===== src/rtl/hazard_ctrl_if.sv =====
// Hazard-unit bus: pipeline register indices/status in, stall/flush/forward controls out.
// master = pipeline datapath side, slave = hazard_ctrl.
interface hazard_ctrl_if #(
  parameter int REG_W = 5
);
  logic [REG_W-1:0] rs1D;
  logic [REG_W-1:0] rs2D;
  logic [REG_W-1:0] rs1E;
  logic [REG_W-1:0] rs2E;
  logic [REG_W-1:0] rdE;
  logic             memReadE;
  logic [REG_W-1:0] rdM;
  logic             regWriteM;
  logic [REG_W-1:0] rdW;
  logic             regWriteW;
  logic             branchTakenE;
  logic             mdStartE;
  logic             stallF;
  logic             stallD;
  logic             stallE;
  logic             flushD;
  logic             flushE;
  logic             flushM;
  logic [1:0]       fwdAE;
  logic [1:0]       fwdBE;
  logic             mdBusy;

  modport master (
    output rs1D, rs2D, rs1E, rs2E, rdE, memReadE, rdM, regWriteM,
           rdW, regWriteW, branchTakenE, mdStartE,
    input  stallF, stallD, stallE, flushD, flushE, flushM, fwdAE, fwdBE, mdBusy
  );

  modport slave (
    input  rs1D, rs2D, rs1E, rs2E, rdE, memReadE, rdM, regWriteM,
           rdW, regWriteW, branchTakenE, mdStartE,
    output stallF, stallD, stallE, flushD, flushE, flushM, fwdAE, fwdBE, mdBusy
  );
endinterface


===== src/rtl/hazard_ctrl.sv =====
// Hazard controller for the 5-stage core: forwarding, load-use, branch flush, mul/div hold FSM.
// Optional HAZARD_PERF_EN adds stallCount/flushCount performance counters.
module hazard_ctrl #(
  parameter int REG_W      = 5,
  parameter int MD_LATENCY = 4
) (
  input  logic          clk,
  input  logic          reset,
  hazard_ctrl_if.slave  hz
`ifdef HAZARD_PERF_EN
  ,
  output logic [31:0]   stallCount,
  output logic [31:0]   flushCount
`endif
);

  typedef enum logic {IDLE = 1'b0, BUSY = 1'b1} md_state_e;

  // First cycle in E is spent in IDLE, last one in BUSY with cnt==0.
  localparam logic [3:0] MD_RELOAD = 4'(MD_LATENCY - 2);

  md_state_e  state_q, state_d;
  logic [3:0] cnt_q, cnt_d;
  logic       md_stall;
  logic       lu;

  function automatic logic [1:0] fwd_sel(
    input logic [REG_W-1:0] rs,
    input logic [REG_W-1:0] rd_m,
    input logic             we_m,
    input logic [REG_W-1:0] rd_w,
    input logic             we_w
  );
    if (we_m && (rd_m != '0) && (rd_m == rs))      return 2'b10;
    else if (we_w && (rd_w != '0) && (rd_w == rs)) return 2'b01;
    else                                           return 2'b00;
  endfunction

  always_comb begin
    state_d  = state_q;
    cnt_d    = cnt_q;
    md_stall = 1'b0;
    case (state_q)
      IDLE: begin
        if (hz.mdStartE) begin
          md_stall = 1'b1;
          state_d  = BUSY;
          cnt_d    = MD_RELOAD;
        end
      end
      BUSY: begin
        if (cnt_q != 4'd0) begin
          md_stall = 1'b1;
          cnt_d    = cnt_q - 4'd1;
        end else begin
          state_d  = IDLE;
        end
      end
      default: state_d = IDLE;
    endcase
    if (reset) begin
      state_d = IDLE;
      cnt_d   = 4'd0;
    end
  end

  always_ff @(posedge clk) begin
    state_q <= state_d;
    cnt_q   <= cnt_d;
  end

  assign lu = hz.memReadE && (hz.rdE != '0) &&
              ((hz.rdE == hz.rs1D) || (hz.rdE == hz.rs2D));

  // Output decode: md hold beats branch redirect beats load-use; reset forces everything quiet.
  always_comb begin
    hz.stallF = 1'b0;
    hz.stallD = 1'b0;
    hz.stallE = 1'b0;
    hz.flushD = 1'b0;
    hz.flushE = 1'b0;
    hz.flushM = 1'b0;
    hz.fwdAE  = 2'b00;
    hz.fwdBE  = 2'b00;
    hz.mdBusy = 1'b0;
    if (!reset) begin
      hz.fwdAE  = fwd_sel(hz.rs1E, hz.rdM, hz.regWriteM, hz.rdW, hz.regWriteW);
      hz.fwdBE  = fwd_sel(hz.rs2E, hz.rdM, hz.regWriteM, hz.rdW, hz.regWriteW);
      hz.mdBusy = (state_q == BUSY);
      if (md_stall) begin
        hz.stallF = 1'b1;
        hz.stallD = 1'b1;
        hz.stallE = 1'b1;
        hz.flushM = 1'b1;
      end else if (hz.branchTakenE) begin
        hz.flushD = 1'b1;
        hz.flushE = 1'b1;
      end else if (lu) begin
        hz.stallF = 1'b1;
        hz.stallD = 1'b1;
        hz.flushE = 1'b1;
      end
    end
  end

`ifdef HAZARD_PERF_EN
  logic [31:0] stall_count_q, stall_count_d;
  logic [31:0] flush_count_q, flush_count_d;

  always_comb begin
    stall_count_d = stall_count_q;
    flush_count_d = flush_count_q;
    if (reset) begin
      stall_count_d = 32'd0;
      flush_count_d = 32'd0;
    end else begin
      if (hz.stallF)                            stall_count_d = stall_count_q + 32'd1;
      if (hz.flushD || hz.flushE || hz.flushM)  flush_count_d = flush_count_q + 32'd1;
    end
  end

  always_ff @(posedge clk) begin
    stall_count_q <= stall_count_d;
    flush_count_q <= flush_count_d;
  end

  assign stallCount = stall_count_q;
  assign flushCount = flush_count_q;
`endif

endmodule

===== src/flat_wrapper.sv =====
// flat-port wrapper written by rule: the top's interface ports become plain ports
module hazard_ctrl_flat 
#(
  parameter int REG_W      = 5,
  parameter int MD_LATENCY = 4
)
  (clk, reset, hz_rs1D, hz_rs2D, hz_rs1E, hz_rs2E, hz_rdE, hz_memReadE, hz_rdM, hz_regWriteM, hz_rdW, hz_regWriteW, hz_branchTakenE, hz_mdStartE, hz_stallF, hz_stallD, hz_stallE, hz_flushD, hz_flushE, hz_flushM, hz_fwdAE, hz_fwdBE, hz_mdBusy);
  hazard_ctrl_if #(.REG_W(REG_W)) hz_i ();
  input  logic clk;
  input  logic reset;
  input wire logic [$bits(hz_i.rs1D)-1:0] hz_rs1D;
  input wire logic [$bits(hz_i.rs2D)-1:0] hz_rs2D;
  input wire logic [$bits(hz_i.rs1E)-1:0] hz_rs1E;
  input wire logic [$bits(hz_i.rs2E)-1:0] hz_rs2E;
  input wire logic [$bits(hz_i.rdE)-1:0] hz_rdE;
  input wire logic [$bits(hz_i.memReadE)-1:0] hz_memReadE;
  input wire logic [$bits(hz_i.rdM)-1:0] hz_rdM;
  input wire logic [$bits(hz_i.regWriteM)-1:0] hz_regWriteM;
  input wire logic [$bits(hz_i.rdW)-1:0] hz_rdW;
  input wire logic [$bits(hz_i.regWriteW)-1:0] hz_regWriteW;
  input wire logic [$bits(hz_i.branchTakenE)-1:0] hz_branchTakenE;
  input wire logic [$bits(hz_i.mdStartE)-1:0] hz_mdStartE;
  output wire logic [$bits(hz_i.stallF)-1:0] hz_stallF;
  output wire logic [$bits(hz_i.stallD)-1:0] hz_stallD;
  output wire logic [$bits(hz_i.stallE)-1:0] hz_stallE;
  output wire logic [$bits(hz_i.flushD)-1:0] hz_flushD;
  output wire logic [$bits(hz_i.flushE)-1:0] hz_flushE;
  output wire logic [$bits(hz_i.flushM)-1:0] hz_flushM;
  output wire logic [$bits(hz_i.fwdAE)-1:0] hz_fwdAE;
  output wire logic [$bits(hz_i.fwdBE)-1:0] hz_fwdBE;
  output wire logic [$bits(hz_i.mdBusy)-1:0] hz_mdBusy;
  assign hz_i.rs1D = hz_rs1D;
  assign hz_i.rs2D = hz_rs2D;
  assign hz_i.rs1E = hz_rs1E;
  assign hz_i.rs2E = hz_rs2E;
  assign hz_i.rdE = hz_rdE;
  assign hz_i.memReadE = hz_memReadE;
  assign hz_i.rdM = hz_rdM;
  assign hz_i.regWriteM = hz_regWriteM;
  assign hz_i.rdW = hz_rdW;
  assign hz_i.regWriteW = hz_regWriteW;
  assign hz_i.branchTakenE = hz_branchTakenE;
  assign hz_i.mdStartE = hz_mdStartE;
  assign hz_stallF = hz_i.stallF;
  assign hz_stallD = hz_i.stallD;
  assign hz_stallE = hz_i.stallE;
  assign hz_flushD = hz_i.flushD;
  assign hz_flushE = hz_i.flushE;
  assign hz_flushM = hz_i.flushM;
  assign hz_fwdAE = hz_i.fwdAE;
  assign hz_fwdBE = hz_i.fwdBE;
  assign hz_mdBusy = hz_i.mdBusy;
  hazard_ctrl #(.REG_W(REG_W), .MD_LATENCY(MD_LATENCY)) u_core (.clk(clk), .reset(reset), .hz(hz_i));
endmodule

===== config.mk =====
export PLATFORM = asap7
export DESIGN_NAME = hazard_ctrl_flat
export DESIGN_NICKNAME = d
export VERILOG_FILES = /design/src/rtl/hazard_ctrl_if.sv /design/src/rtl/hazard_ctrl.sv /design/src/flat_wrapper.sv
export SDC_FILE = /design/constraint.sdc
export NUM_CORES = 1
export LEC_CHECK = 0
export BUFFER_PORTS_ARGS = -buffer_cell BUFx2_ASAP7_75t_R
export CORE_ASPECT_RATIO = 0.6
export CORE_MARGIN = 1.2
export CORE_UTILIZATION = 41
export CORNER = TC
export CTS_CLUSTER_DIAMETER = 30
export DETAILED_ROUTE_END_ITERATION = 8
export HOLD_SLACK_MARGIN = 6.0
export PLACE_DENSITY = 0.77
export SETUP_SLACK_MARGIN = 50.0
export SYNTH_ARGS = -nofsm -noshare
export SYNTH_HDL_FRONTEND = slang
export SYNTH_SLANG_ARGS = --single-unit

===== constraint.sdc =====
# times in ps, capacitances in fF
create_clock -name clk -period 240 [get_ports clk]
set_clock_uncertainty 5 [all_clocks]
set_input_delay 48 -clock clk [delete_from_list [all_inputs] [get_ports clk]]
set_output_delay 48 -clock clk [all_outputs]
set_load 2 [all_outputs]

===== asap7_excerpts/config.mk =====
# From asap7/config.mk (excerpt)
# A value set with ?= is a default, which the design's own settings replace.
export DONT_USE_CELLS          = *x1p*_ASAP7* *xp*_ASAP7*
export DONT_USE_CELLS          += SDF* ICG*
export IO_PLACER_H             ?= M4
export IO_PLACER_V             ?= M5
export MIN_ROUTING_LAYER       ?= M2
export MIN_CLK_ROUTING_LAYER   ?= M4
export MAX_ROUTING_LAYER       ?= M7

===== asap7_excerpts/tech.lef =====
# From asap7/lef/asap7_tech_1x_201209.lef (excerpt)
LAYER M1
  TYPE ROUTING ;
  DIRECTION VERTICAL ;
  PITCH 0.036 ;
  WIDTH 0.018 ;
END M1
LAYER M2
  TYPE ROUTING ;
  DIRECTION HORIZONTAL ;
  WIDTH 0.018 ;
  PITCH 0.045 0.036 ;
END M2
LAYER M3
  TYPE ROUTING ;
  DIRECTION VERTICAL ;
  PITCH 0.036 ;
  WIDTH 0.018 ;
END M3
LAYER M4
  TYPE ROUTING ;
  DIRECTION HORIZONTAL ;
  PITCH 0.048 ;
  WIDTH 0.024 ;
END M4
LAYER M5
  TYPE ROUTING ;
  DIRECTION VERTICAL ;
  PITCH 0.048 ;
  WIDTH 0.024 ;
END M5
LAYER M6
  TYPE ROUTING ;
  DIRECTION HORIZONTAL ;
  PITCH 0.064 ;
  WIDTH 0.032 ;
END M6
LAYER M7
  TYPE ROUTING ;
  DIRECTION VERTICAL ;
  PITCH 0.064 ;
  WIDTH 0.032 ;
  TYPE ROUTING ;
  DIRECTION VERTICAL ;
END M7
# From asap7/lef/asap7sc7p5t_28_R_1x_220121a.lef (excerpt)
SITE asap7sc7p5t
  CLASS CORE ;
  SIZE 0.054 BY 0.270 ;
END asap7sc7p5t

===== asap7_excerpts/setRC.tcl =====
# From asap7/setRC.tcl (excerpt)
# kohm/um and fF/um, for estimates until the routed wires are extracted.
set_layer_rc -layer M2 -resistance 4.62311E-02 -capacitance 1.84542E-01
set_layer_rc -layer M3 -resistance 3.63251E-02 -capacitance 1.53955E-01
set_layer_rc -layer M4 -resistance 2.03083E-02 -capacitance 1.89434E-01
set_layer_rc -layer M5 -resistance 1.93005E-02 -capacitance 1.71593E-01
set_layer_rc -layer M6 -resistance 1.18619E-02 -capacitance 1.76146E-01
set_layer_rc -layer M7 -resistance 1.25311E-02 -capacitance 1.47030E-01
set_wire_rc -signal -resistance 3.23151E-02 -capacitance 1.73323E-01
set_wire_rc -clock -resistance 5.13971E-02 -capacitance 1.44549E-01

===== asap7_excerpts/cells.lib =====
/* An excerpt, not the whole library; the values are those that the flow read. Cells: for some kinds
   of gate, the type with the most instances after synthesis of the first run. Some cells of the
   worst setup path after layout of the first run are included. Delay tables are given for some arcs
   of that path. Of an arc's conditions, only those that set its delay on the path are kept. Units
   and nominal conditions, the same in each file, are given once. Other cells, attributes and tables
   are omitted. */
/* asap7/lib/NLDM/asap7sc7p5t_AO_RVT_TT_nldm_211120.lib.gz */
library (asap7sc7p5t_AO_RVT_TT_nldm_211120) {
  delay_model : table_lookup;
  capacitive_load_unit (1,ff);
  leakage_power_unit : "1pW";
  time_unit : "1ps";
  voltage_unit : "1V";
  input_threshold_pct_fall : 50;
  input_threshold_pct_rise : 50;
  nom_temperature : 25;
  nom_voltage : 0.7;
  output_threshold_pct_fall : 50;
  output_threshold_pct_rise : 50;
  slew_lower_threshold_pct_fall : 10;
  slew_lower_threshold_pct_rise : 10;
  slew_upper_threshold_pct_fall : 90;
  slew_upper_threshold_pct_rise : 90;
  operating_conditions (PVT_0P7V_25C) {
    process : 1;
    temperature : 25;
    voltage : 0.7;
  }
  lu_table_template (delay_template_7x7_x1) {
    variable_1 : input_net_transition;
    variable_2 : total_output_net_capacitance;
  }
  cell (AO22x2_ASAP7_75t_R) {
    area : 0.1458;
    pin (Y) {
      direction : output;
      function : "(A1 * A2) + (B1 * B2)";
      max_capacitance : 92.16;
      timing () {
        related_pin : "B1";
        timing_sense : positive_unate;
        timing_type : combinational;
        when : "(!A1 * A2 * B2)";
        cell_rise (delay_template_7x7_x1) {
          index_1 ("5, 10, 20, 40, 80, 160, 320");
          index_2 ("1.44, 2.88, 5.76, 11.52, 23.04, 46.08, 92.16");
          values ( \
            "21.3248, 25.1231, 31.6145, 43.4623, 66.4446, 112.094, 203.264", \
            "22.4769, 26.2704, 32.7632, 44.6156, 67.5952, 113.249, 204.421", \
            "24.7333, 28.515, 35.0039, 46.8737, 69.8594, 115.52, 206.691", \
            "28.6439, 32.4983, 39.0616, 50.9652, 73.9681, 119.626, 210.8", \
            "34.4513, 38.4863, 45.1496, 57.1777, 80.3242, 125.954, 217.155", \
            "42.6985, 46.9419, 53.8046, 65.9556, 89.0804, 135.143, 226.14", \
            "53.1023, 57.7281, 65.1228, 77.529, 100.741, 146.367, 237.832" \
          );
        }
      }
    }
    pin (A1) {
      direction : input;
      capacitance : 0.510194;
    }
    pin (A2) {
      direction : input;
      capacitance : 0.558678;
    }
    pin (B1) {
      direction : input;
      capacitance : 0.546109;
    }
    pin (B2) {
      direction : input;
      capacitance : 0.584891;
    }
  }
}
/* asap7/lib/NLDM/asap7sc7p5t_SEQ_RVT_TT_nldm_220123.lib */
library (asap7sc7p5t_SEQ_RVT_TT_nldm_220123) {
  lu_table_template (delay_template_7x7) {
    variable_1 : input_net_transition;
    variable_2 : total_output_net_capacitance;
  }
  cell (DFFHQNx1_ASAP7_75t_R) {
    area : 0.2916;
    leakage_power () {
      value : 229.737;
    }
    pin (QN) {
      direction : output;
      function : "IQN";
      max_capacitance : 46.08;
      timing () {
        related_pin : "CLK";
        timing_sense : non_unate;
        timing_type : rising_edge;
        cell_rise (delay_template_7x7) {
          index_1 ("5, 10, 20, 40, 80, 160, 320");
          index_2 ("0.72, 1.44, 2.88, 5.76, 11.52, 23.04, 46.08");
          values ( \
            "46.8856, 51.7585, 59.6949, 73.0025, 96.6372, 142.289, 233.065", \
            "48.6113, 53.4897, 61.4278, 74.7336, 98.3684, 144.016, 234.801", \
            "51.8696, 56.7494, 64.6866, 77.9935, 101.628, 147.28, 238.056", \
            "57.2704, 62.1524, 70.0953, 83.3979, 107.046, 152.682, 243.462", \
            "64.7174, 69.5804, 77.5282, 90.8352, 114.478, 160.117, 250.894", \
            "74.8327, 79.7006, 87.6505, 100.964, 124.6, 170.263, 261.046", \
            "88.0252, 92.9301, 100.866, 114.184, 137.832, 183.475, 274.383" \
          );
        }
      }
    }
    pin (CLK) {
      direction : input;
      capacitance : 0.474736;
    }
    pin (D) {
      direction : input;
      capacitance : 0.558822;
    }
    ff (IQN,IQNN) {
      clocked_on : "CLK";
      next_state : "!D";
    }
  }
}
/* asap7/lib/NLDM/asap7sc7p5t_SIMPLE_RVT_TT_nldm_211120.lib.gz */
library (asap7sc7p5t_SIMPLE_RVT_TT_nldm_211120) {
  cell (NOR2x1_ASAP7_75t_R) {
    area : 0.08748;
    leakage_power () {
      value : 82.0628;
    }
    pin (Y) {
      direction : output;
      function : "(!A * !B)";
      max_capacitance : 46.08;
    }
    pin (A) {
      direction : input;
      capacitance : 1.00136;
    }
    pin (B) {
      direction : input;
      capacitance : 1.01718;
    }
  }
  cell (OR3x1_ASAP7_75t_R) {
    area : 0.08748;
    leakage_power () {
      value : 98.7865;
    }
    pin (Y) {
      direction : output;
      function : "(A) + (B) + (C)";
      max_capacitance : 46.08;
    }
    pin (A) {
      direction : input;
      capacitance : 0.591509;
    }
    pin (B) {
      direction : input;
      capacitance : 0.553062;
    }
    pin (C) {
      direction : input;
      capacitance : 0.553348;
    }
  }
  cell (XOR2x2_ASAP7_75t_R) {
    area : 0.16038;
    leakage_power () {
      value : 239.295;
    }
    pin (Y) {
      direction : output;
      function : "(A * !B) + (!A * B)";
      max_capacitance : 92.16;
    }
    pin (A) {
      direction : input;
      capacitance : 0.920837;
    }
    pin (B) {
      direction : input;
      capacitance : 0.972031;
    }
  }
}

After elaboration in Yosys (flattened, before gate mapping)
Cells that the tools add are included.
W data, S select, Z words.
- register bits: 5
- input bits: 42
- output and inout bits: 11
- word-level logic and storage cells: 51
- add/subtract/negate cells: 1
- equality and inequality tests: 8
- mux-type cells: 25
- bitwise operators: 1
- reduce and logical (&&, ||, !) cells: 14
- operators by type and width (kind ; count):
    $eq A5 B5 Y1 ; 6
    $mux W1 ; 17
    $reduce_bool A5 Y1 ; 3
    $logic_and A1 B1 Y1 ; 8
    $mux W2 ; 4
    $mux W4 ; 2
    $pmux W4 S2 ; 1
    $ne A2 B2 Y1 const B ; 2
    $reduce_bool A4 Y1 ; 1
    $sub A4 B1 Y4 const B ; 1
    $pmux W1 S2 ; 1
    $reduce_and A2 Y1 ; 1
    $logic_or A1 B1 Y1 ; 1
    $not A1 Y1 ; 1

Longest topological paths before layout
Gate-level depths: netlist of the first run.
- word-level depth: 7
- mapped depth: 6
- mapped depth without buffers: 4

Worst setup path before layout of the first run
Ideal clock, no wire load.
- kind: register to output
- start: register u_core.cnt_q[1]
- end: output port hz_stallF
- data arrival time: 208.6 ps
- required time: 187.0 ps
- path slack: -21.6 ps
- cell stages (with the launch flop): 6
- cell sequence: DFFHQNx1 -> AND4x2 -> AND2x4 -> NOR3x2 -> AO21x2 -> BUFx2
- word-level cells in the longest chain between the ends: 5
- RTL lines (what ; line ; source):
    start, declared ; hazard_ctrl.sv:23 ; logic [3:0] cnt_q, cnt_d;
    start signal, assigned ; hazard_ctrl.sv:69 ; cnt_q <= cnt_d;
    $reduce_bool A4 Y1 ; hazard_ctrl.sv:52 ; if (cnt_q != 4'd0) begin
    $mux W1 ; hazard_ctrl.sv:52 ;
    $pmux W1 S2 ; hazard_ctrl.sv:43 ; case (state_q)
    $mux W1 (2 in series) ; n/a ;
    end, declared ; flat_wrapper.sv:23 ; output wire logic [$bits(hz_i.stallF)-1:0] hz_stallF;
No other way between the ends.

Worst setup path after layout of the first run
- start: register u_core.cnt_q[3]
- end: output port hz_flushE
- word-level cells in the longest chain between the ends: 5
- RTL lines (what ; line ; source):
    $reduce_bool A4 Y1 ; hazard_ctrl.sv:52 ;
    $mux W1 ; hazard_ctrl.sv:52 ;
    $pmux W1 S2 ; hazard_ctrl.sv:43 ;
    $mux W1 ; hazard_ctrl.sv:90 ; if (md_stall) begin
    $mux W1 ; hazard_ctrl.sv:86 ; if (!reset) begin
    end, declared ; flat_wrapper.sv:27 ; output wire logic [$bits(hz_i.flushE)-1:0] hz_flushE;
No other way between the ends.

The excerpt's cells in the synthesized netlist of the first run
- cells by type (library cell ; count ; total area (um^2)):
    XOR2x2 ; 20 ; 3.208
    NOR2x1 ; 6 ; 0.525
    DFFHQNx1 ; 5 ; 1.458
    OR3x1 ; 5 ; 0.437
    AO22x2 ; 1 ; 0.146
    types not in the excerpt (23) ; 55 ; 6.342
    all cells ; 92 ; 12.116

Slew, load and delay along the final worst setup path of the first run
Loads are pin plus wire capacitance. Wire resistance can move a delay away from a plain table lookup.
- kind: register to output
- clock arrival at the launching flip-flop: 36.5 ps
- arc by arc (library cell ; pins ; transitions ; input wire delay (ps) ; input transition (ps) ; load (fF) ; cell delay (ps)):
    DFFHQNx1 ; CLK->QN ; rise->rise ; 0.0 ; 12.8 ; 1.49 ; 54.6
    AND4x2 ; A->Y ; rise->rise ; 0.1 ; 25.1 ; 2.09 ; 39.9
    AND2x4 ; A->Y ; rise->rise ; 0.2 ; 19.9 ; 5.06 ; 24.8
    OA211x2 ; A2->Y ; rise->rise ; 0.9 ; 17.4 ; 0.62 ; 26.8
    AO22x2 ; B1->Y ; rise->rise ; 0.0 ; 10.9 ; 0.90 ; 21.3
    BUFx3 ; A->Y ; rise->rise ; 0.1 ; 10.2 ; 2.17 ; 18.3
- data arrival time: 223.8 ps
- required time: 187.0 ps
- path slack: -36.8 ps

==> results.py, run 1 <==
metrics = {
    "cts": {
        "cts_max_level": 1,
        "clk_pin_slew_ps": 13,
        "cts_sinks": 5,
        "cts_max_path_buffers": 2,
        "root_buffer": "BUFx2",
        "clk_latency_ps": 37,
        "numCtsBuffers": 3,
        "tritoncts": "done",
    },
    "synth": {
        "synth_warnings": 1,
        "synth_area_per_cell_um2": 0.132,
        "syn_nets": 134,
        "synth-seq-area-share_pct": 12.0,
        "synth_seq_cells": 5,
        "syn_area_um2": 12.1,
        "synthCells": 92,
        "post_synth_num_cell_types": 28,
    },
    "power_and_ir_drop": {
        "pwr_density_cell_mw_per_mm2": 6980,
        "leakage_uw": 0.0217,
        "power.total_uw": 150,
        "irDropWorstVdd_uv": 1760,
    },
    "placement": {
        "placed_cells": 193,
        "io_buffers": 52,
        "gp_congestion": 0.535,
        "hpwl_um": 290,
    },
    "die": {
        "die_width_um": 9.42,
        "rows": 15,
        "design.die.area_um2": 62.2,
        "die_h_um": 6.61,
        "start_util_pct": 42.9,
        "io_pins": 53,
        "core_area_um2": 28.2,
    },
    "layout": {
        "drive_above_1_share_pct": 76.2,
        "mostFrequentLayoutCell": "BUFx3",
        "num_antenna_cells": 0,
        "instances_no_fill": 202,
        "post-route-util_pct": 76.0,
        "layout_common_cells": "BUFx3 (35), BUFx2 (31), XOR2x2 (20), BUFx6f (12), XNOR2x2 (10)",
        "nets": 215,
        "area_growth_pct": 76.9,
    },
    "worst_setup_path": {
        "crit_type": "flop to output port",
        "crit_path_cell_trace": "AND4x2, AND2x4, OA211x2, AO22x2, BUFx3",
        "critPathMaxFanout": 4,
        "required_ps": 187,
        "worstSetupEndpointType": "output port",
        "crit_family": "simple AND/OR/NAND/NOR gates",
        "cp-start-kind": "flop",
        "cp.arrival_ps": 224,
        "cp_slowest_cell": "DFFHQNx1",
        "worst-path-buf-inv": 1,
        "slowest_delay_ps": 55,
    },
    "global_routing": {
        "overflow": 0,
        "grt_max_degree": 9,
        "grt_pass1_vias": 1248,
        "grt_use_total_pct": 7.45,
        "grt_pass1_wl_um": 571,
    },
    "timing": {
        "slew_violations": 0,
        "hold_viol_final": 0,
        "relSlewSlack_pct": 87.2,
        "finalSetupViolations": 10,
        "fin_ws_ps": -36.8,
        "rsz0062_at_grt": "true",
        "whs_ps": 54.2,
        "timing.final.crit_share_pct": 115,
        "tightest_slew_ps": 41.1,
        "max_freq_mhz": 3610,
        "fin_crit_ps": 277,
    },
    "drt": {
        "drt-m2-wl_um": 137,
        "routed_wirelength_um": 388,
        "vias_per_cell": 6.45,
        "ant_nets": 0,
        "drtPass1Iterations": 1,
        "drt_iter0_markers": 0,
        "wl_m4_um": 51,
        "wl_per_cell_um": 1.92,
        "post-route-drc-count": 0,
        "m3_length_um": 170,
        "vias": 1302,
    },
    "worst_hold_path": {
        "hold_path_class": "primary input to flop",
    },
    "outcome": {
        "violations": "setup timing",
        "status": "finished with violations",
    },
    "flow_run": {
        "drv_cap": 0,
    },
}
## cell families (layout without fill, tap and decap cells)
family                 count (synthesis)  in the layout  share of synthesized area (%)
AND/OR/NAND/NOR                       35             35                           30.7
XOR/XNOR                              30             30                           39.7
AO/OA/AOI/OAI                         11             11                           10.6
buffers and inverters                 11             91                           6.98
flip-flops                             5              5                           12.0
## flip-flops by register name (all words and copies together) (netlist names)
name and cells:
u_core.state_q 1, u_core.cnt_q 4
## timing repair
item,in CTS,in global routing
hold buffers,0,0
pin swaps,16,14
gates resized for setup,52,14
setup buffers,3,2
endpoints found under the setup margin,11,12
## synthesized netlist by cell type (all sizes together)
master   n  share of area (%)
XNOR2   10                 13
XOR2    20                 26
DFFHQN   5                 12
AND3     2                1.4
AND2     4                3.4
INV      6                2.4
BUF      5                4.6
AO22     1                1.2
NOR3     2                3.7
OR5      4                3.9
OA211    2                1.9
AOI221   1                1.7
NAND2    3                2.2
AOI21    1               0.96
AND4     5                4.3
NAND3    1                1.3
OA21     3                2.5
AO21     3                2.3
NOR2     6                4.3
OR4      3                2.5
OR3      5                3.6
## stage by stage
step	TNS (ps)	area, um^2	setup WS, ps
finish	-224	21.4	-36.8
global route	-275	21.4	-41.5
CTS	-208	20.6	-35.9
detailed placement	-137	18.5	-28.1
global placement	-129	18.5	-27.4
floorplan	-14.6	12.3	-14.6
## report_power, final
group / switching (uW) / internal (uW)
logic: 33.5 / 61.2
registers: 0.854 / 26.8
clock network: 10.6 / 16.7
## tightest hold or removal path, cell delays in order
cell and delay [ps]:
BUFx2 17, BUFx3 28, AOI21x1 12
## area by class of cell
cell class	instances	area [um^2]
Multi-Input combinational cell	76	10.0
Timing Repair Buffer	81	8.47
Fill cell	132	6.78
Sequential cell	5	1.46
Tap cell	30	0.875
Inverter	6	0.335
Clock buffer	4	0.292
## final timing paths
| kind | from | end | slack (ps) | cells after the start |
|---|---|---|---|---|
| worst max register to register | u_core.cnt_q[3]$_SDFFE_PP0P_ | u_core.cnt_q[1]$_SDFFE_PP0P_ | 34 | 6 |
| worst min-delay path | reset | u_core.cnt_q[2]$_SDFFE_PP0P_ | 54 | 3 |
| worst min register to register | u_core.cnt_q[1]$_SDFFE_PP0P_ | u_core.cnt_q[1]$_SDFFE_PP0P_ | 79 | 2 |
| worst max-delay path | u_core.cnt_q[3]$_SDFFE_PP0P_ | hz_flushE | -37 | 5 |
## routing by layer
layer / vias to the layer above / part of all wire (%) / global-route usage (%)
M2: 688 / 35 / 15.2
M4: 31 / 13 / 3.21
M3: 107 / 44 / 14.6
M7: - / 0 / 0
M6: 0 / 0 / 0
M5: 0 / 7.0 / 3.31
M1: 476 / - / -
Power figures use the tool's default switching activity.
==> run 2: changes to the inputs <==
CORE_UTILIZATION = 40   (was 41)
GPL_TIMING_DRIVEN = 0   (was not set)
PLACE_DENSITY = 0.75   (was 0.77)
clock period = 250 ps   (was 240 ps; I/O delays follow)
==> run 2 against run 1 <==
  * The run still ends with setup timing unresolved
  * Power fell by 9.7%
  * First-iteration DRC count rose by 14
  * Combinational power is 13% lower
  * Routed wire length shrank 12%
  * Sequential share of layout area rose by 0.63 points
  * Sequential power shrank 4%
  * Flip-flop and latch count unchanged
  * Largest cell class unchanged
  * Largest power group unchanged
==> results.py, run 2 (synthesis gave the netlist of run 1 again) <==
metrics = {
    "worst_setup_path": {
        "crit_family": "simple AND/OR/NAND/NOR gates",
        "slowest_delay_ps": 53,
        "cp-start-kind": "flop",
        "crit_type": "flop to output port",
        "worstSetupEndpointType": "output port",
        "worst-path-buf-inv": 3,
        "critPathMaxFanout": 5,
        "cp_slowest_cell": "DFFHQNx1",
        "crit_top_cell": "BUFx6f",
        "cp.arrival_ps": 249,
        "crit_path_cell_trace": "BUFx6f, AND4x2, AND2x4, NOR3x2, AO21x2, BUFx3, BUFx6f",
        "required_ps": 195,
    },
    "layout": {
        "num_antenna_cells": 0,
        "mostFrequentLayoutCell": "BUFx2",
        "nets": 196,
        "layout_common_cells": "BUFx2 (32), XOR2x2 (20), BUFx3 (15), BUFx6f (13), XNOR2x2 (10)",
        "largest_registers": "u_core.cnt_q: 4 flops, u_core.state_q: 1 flops",
        "largest_reg_flops": 4,
        "stdcell_area_um2": 19.6,
        "ff_latch_area_um2": 1.46,
        "area_growth_pct": 62.0,
        "multi_input_area_um2": 9.87,
        "top_register": "u_core.cnt_q",
        "nFillCells": 140,
        "drive_above_1_share_pct": 71.9,
    },
    "timing": {
        "fin_crit_ps": 304,
        "relSlewSlack_pct": 88.8,
        "tightest_slew_ps": 35.7,
        "timing.final.crit_share_pct": 122,
        "max_freq_mhz": 3290,
        "finalSetupViolations": 9,
        "whs_ps": 21.7,
        "rsz0062_at_grt": "true",
        "slew_violations": 0,
        "fin_ws_ps": -53.8,
        "hold_viol_final": 0,
    },
    "die": {
        "rows": 15,
        "die_h_um": 6.66,
        "design.die.area_um2": 63.3,
        "core_area_um2": 28.4,
        "io_pins": 53,
        "start_util_pct": 42.6,
        "die_width_um": 9.51,
    },
    "cts": {
        "cts_hold_buf": 0,
        "cts_sinks": 5,
        "numCtsBuffers": 3,
        "clk_latency_ps": 36,
        "clk_pin_slew_ps": 12,
        "cts_max_path_buffers": 2,
        "cts_max_level": 1,
        "root_buffer": "BUFx2",
        "tritoncts": "done",
    },
    "placement": {
        "gp_congestion": 0.543,
        "postPlaceCellArea_um2": 16.9,
        "hpwl_um": 289,
        "dp_slack_ps": -29.2,
        "io_buffers": 51,
    },
    "drt": {
        "wl_per_cell_um": 1.86,
        "vias": 1111,
        "wl_m4_um": 37,
        "m3_length_um": 139,
        "drt_iter0_markers": 14,
        "vias_per_cell": 6.07,
        "drtPass1Iterations": 4,
        "routed_wirelength_um": 341,
        "ant_nets": 0,
        "drt-m2-wl_um": 133,
        "post-route-drc-count": 0,
    },
    "power_and_ir_drop": {
        "p_int_uw": 95.4,
        "power_frac_comb_pct": 61.3,
        "pwr_density_cell_mw_per_mm2": 6880,
        "leakage_uw": 0.0193,
        "clkPwrFrac_pct": 19.1,
        "irDropWorstVdd_uv": 1900,
        "power_switching_uw": 39.6,
        "seq_power_share_pct": 19.6,
        "p_sw_share_pct": 29.3,
    },
    "global_routing": {
        "grt_use_total_pct": 6.54,
        "overflow": 0,
        "grt_pass1_wl_um": 511,
        "grt_max_degree": 10,
        "grt_pass1_vias": 1114,
    },
    "worst_hold_path": {
        "hold_path_class": "primary input to flop",
    },
    "outcome": {
        "violations": "setup timing",
        "status": "finished with violations",
    },
    "flow_run": {
        "drv_cap": 0,
    },
}
[run 2: final timing paths]
kind / start / end / slack, ps / depth (start not counted)
max: u_core.cnt_q[0]$_SDFFE_PP0P_ / hz_stallF / -54 / 7
min: reset / u_core.cnt_q[2]$_SDFFE_PP0P_ / 22 / 2
max reg2reg: u_core.state_q$_SDFF_PP0_ / u_core.cnt_q[1]$_SDFFE_PP0P_ / 52 / 6
min reg2reg: u_core.cnt_q[3]$_SDFFE_PP0P_ / u_core.cnt_q[2]$_SDFFE_PP0P_ / 67 / 2
[run 2: final cells by class]
cell class              instances  area share [%]
multi-input cells              76            50.3
repair buffers                 57            30.8
flip-flops and latches          5            7.43
well taps                      30            4.46
plain buffers                   5            4.01
inverters                       6            1.56
clock buffers                   4            1.49
[run 2: worst register-to-register path: stages, from the launching register on]
cell and delay, ps:
DFFHQNx1 53, BUFx6f 24, INVx1 14, AND2x4 25, BUFx3 19, OR3x1 29, AOI221x1 17
[run 2: per-layer routing]
layer | up-vias | global-route usage (%) | share of wire [%]
M1 | 439 | - | -
M2 | 555 | 14.0 | 39
M3 | 89 | 11.8 | 41
M4 | 28 | 3.31 | 11
M5 | 0 | 3.12 | 8.8
M6 | 0 | 0 | 0
M7 | - | 0 | 0
[run 2: what timing repair did]
action,in CTS,in global routing
resized for setup,50,7
setup buffers,5,1
pin swaps,14,18
endpoints found under the setup margin,11,11
[run 2: stage by stage]
step,TNS [ps],total power (uW),instances,util [%]
finish,-282,135,183,69.0
global route,-345,140,183,69.0
CTS,-268,133,182,67.5
detailed placement,-135,95.3,173,59.5
global placement,-115,94.2,173,59.5
floorplan,-6.59,73.1,92,-
[run 2: power groups by stage]
stage               Clock (uW)  Combinational, uW  Sequential, uW
finish                    25.7               82.8            26.5
global placement             0               66.4            27.7
CTS                       25.9               80.2            26.5
global route              27.5               86.0            26.5
detailed placement           0               67.5            27.8
floorplan                    0               45.5            27.6
==> run 3: changes to the inputs <==
REMOVE_ABC_BUFFERS = 1   (was not set)
==> run 3 against run 2 <==
  * The run still ends with setup timing unresolved
  * Die area unchanged
  * First-iteration DRC count down 93%
  * Core utilization down 0.051 points
  * Critical path type unchanged
  * Worst setup slack better by 24 ps
  * Flip-flop and latch count unchanged
  * Routed wire length up 6.5%
  * Via count up 4.0%
  * Worst hold slack better by 6.7 ps
  * Non-clock buffer count unchanged
  * Cell area about the same
  * Sequential power up 2%
  * Combinational power down 2%
==> results.py, run 3 (synthesis gave the netlist of run 1 again) <==
metrics = {
    "timing": {
        "fin_ws_ps": -30.0,
        "finalSetupViolations": 8,
        "whs_ps": 28.4,
        "timing.final.crit_share_pct": 112,
        "fin_crit_ps": 280,
        "tightest_slew_ps": 38.3,
        "rsz0062_at_grt": "true",
        "max_freq_mhz": 3570,
        "slew_violations": 0,
        "hold_viol_final": 0,
        "relSlewSlack_pct": 88.0,
    },
    "global_routing": {
        "grt_pass1_wl_um": 552,
        "overflow": 0,
        "grt_pass1_vias": 1232,
        "grt_use_total_pct": 7.06,
        "grt_max_degree": 10,
    },
    "drt": {
        "vias_per_cell": 6.31,
        "ant_nets": 0,
        "vias": 1155,
        "post-route-drc-count": 0,
        "wl_per_cell_um": 1.98,
        "drtPass1Iterations": 2,
        "drt_iter0_markers": 1,
        "routed_wirelength_um": 363,
    },
    "layout": {
        "largest_registers": "u_core.cnt_q: 4 flops, u_core.state_q: 1 flops",
        "top_register": "u_core.cnt_q",
        "stdcell_area_um2": 19.6,
        "mostFrequentLayoutCell": "BUFx2",
        "largest_reg_flops": 4,
        "nets": 196,
        "area_growth_pct": 61.9,
        "drive_above_1_share_pct": 74.5,
        "num_antenna_cells": 0,
        "layout_common_cells": "BUFx2 (34), XOR2x2 (20), BUFx3 (15), XNOR2x2 (10), BUFx6f (10)",
        "post-route-util_pct": 69.0,
    },
    "worst_setup_path": {
        "cp.arrival_ps": 225,
        "required_ps": 195,
        "crit_type": "flop to output port",
        "critPathMaxFanout": 4,
        "worstSetupEndpointType": "output port",
        "cp-start-kind": "flop",
    },
    "die": {
        "start_util_pct": 42.6,
        "die_width_um": 9.51,
        "die_h_um": 6.66,
        "core_area_um2": 28.4,
        "io_pins": 53,
        "design.die.area_um2": 63.3,
        "rows": 15,
    },
    "cts": {
        "root_buffer": "BUFx2",
        "tritoncts": "done",
        "clk_latency_ps": 37,
        "cts_hold_buf": 0,
        "cts_sinks": 5,
        "cts_max_path_buffers": 2,
        "cts_max_level": 1,
        "numCtsBuffers": 3,
        "clk_pin_slew_ps": 13,
    },
    "power_and_ir_drop": {
        "irDropWorstVdd_uv": 1180,
        "pwr_density_cell_mw_per_mm2": 6870,
        "power.total_uw": 135,
        "leakage_uw": 0.0190,
    },
    "placement": {
        "dp_slack_ps": -27.5,
        "io_buffers": 52,
        "gp_congestion": 0.520,
        "hpwl_um": 281,
        "postPlaceCellArea_um2": 16.2,
    },
    "outcome": {
        "status": "finished with violations",
        "violations": "setup timing",
    },
    "worst_hold_path": {
        "hold_path_class": "primary input to flop",
    },
    "flow_run": {
        "drv_cap": 0,
    },
}
==> run 3: cell count changes in the layout (fill, tap and decap cells not counted) <==
cell      delta
DFFHQNx2     +2
BUFx4f       +1
AND3x1       -1
AND3x4       +1
INVx2        +1
INVx1        -1
BUFx2        +2
BUFx6f       -3
DFFHQNx1     -2
==> run 3: worst max-delay path: stages, from the launching register on <==
cell and delay, ps:
DFFHQNx2 57, AND4x2 40, AND2x4 24, NOR3x2 16
AO21x2 31, BUFx6f 19
==> run 3: what timing repair did <==
action / in CTS / in global routing
setup endpoints to repair: 12 / 11
hold endpoints to repair: 0 / 0
gates resized for setup: 57 / 4
setup buffers: 8 / 2
pin swaps: 18 / 12
==> run 3: path summary, 6_finish.rpt <==
kind                                                    from                      endpoint  slack, ps  depth (start not counted)
worst max-delay path            u_core.cnt_q[0]$_SDFFE_PP0P_                     hz_stallD        -30                          5
worst min-delay path                                   reset  u_core.cnt_q[2]$_SDFFE_PP0P_         28                          2
worst max register to register  u_core.cnt_q[0]$_SDFFE_PP0P_  u_core.cnt_q[1]$_SDFFE_PP0P_         57                          5
worst min register to register  u_core.cnt_q[0]$_SDFFE_PP0P_  u_core.cnt_q[1]$_SDFFE_PP0P_         76                          2
==> run 3: metrics by stage <==
step / setup TNS (ps) / instances
6_report: -175 / 183
5_1_grt: -212 / 183
4_1_cts: -163 / 181
3_5_place_dp: -147 / 169
3_3_place_gp: -143 / 169
2_1_floorplan: -2.42 / 87
==> run 3: area by class of cell <==
class | instances | area, um^2
timing repair buffer | 62 | 6.65
tap | 30 | 0.875
fill | 131 | 8.82
sequential | 5 | 1.49
clock buffer | 4 | 0.292
multi-input combinational | 76 | 9.99
inverter | 6 | 0.321
==> run 3: per-layer routing <==
layer  up-vias  GRT usage (%)  wire (um)
M2         576           13.6        119
M3          90           12.9        151
M4          50           2.53         32
M6           0              0          0
M1         439              -          -
M5           0           6.02         59
M7           -              0          0
==> run 3: report_power, final <==
group,switching (uW),internal (uW)
Sequential,1.21,25.9
Combinational,28.7,52.1
Clock,10.7,16.0
Total,40.6,94.0
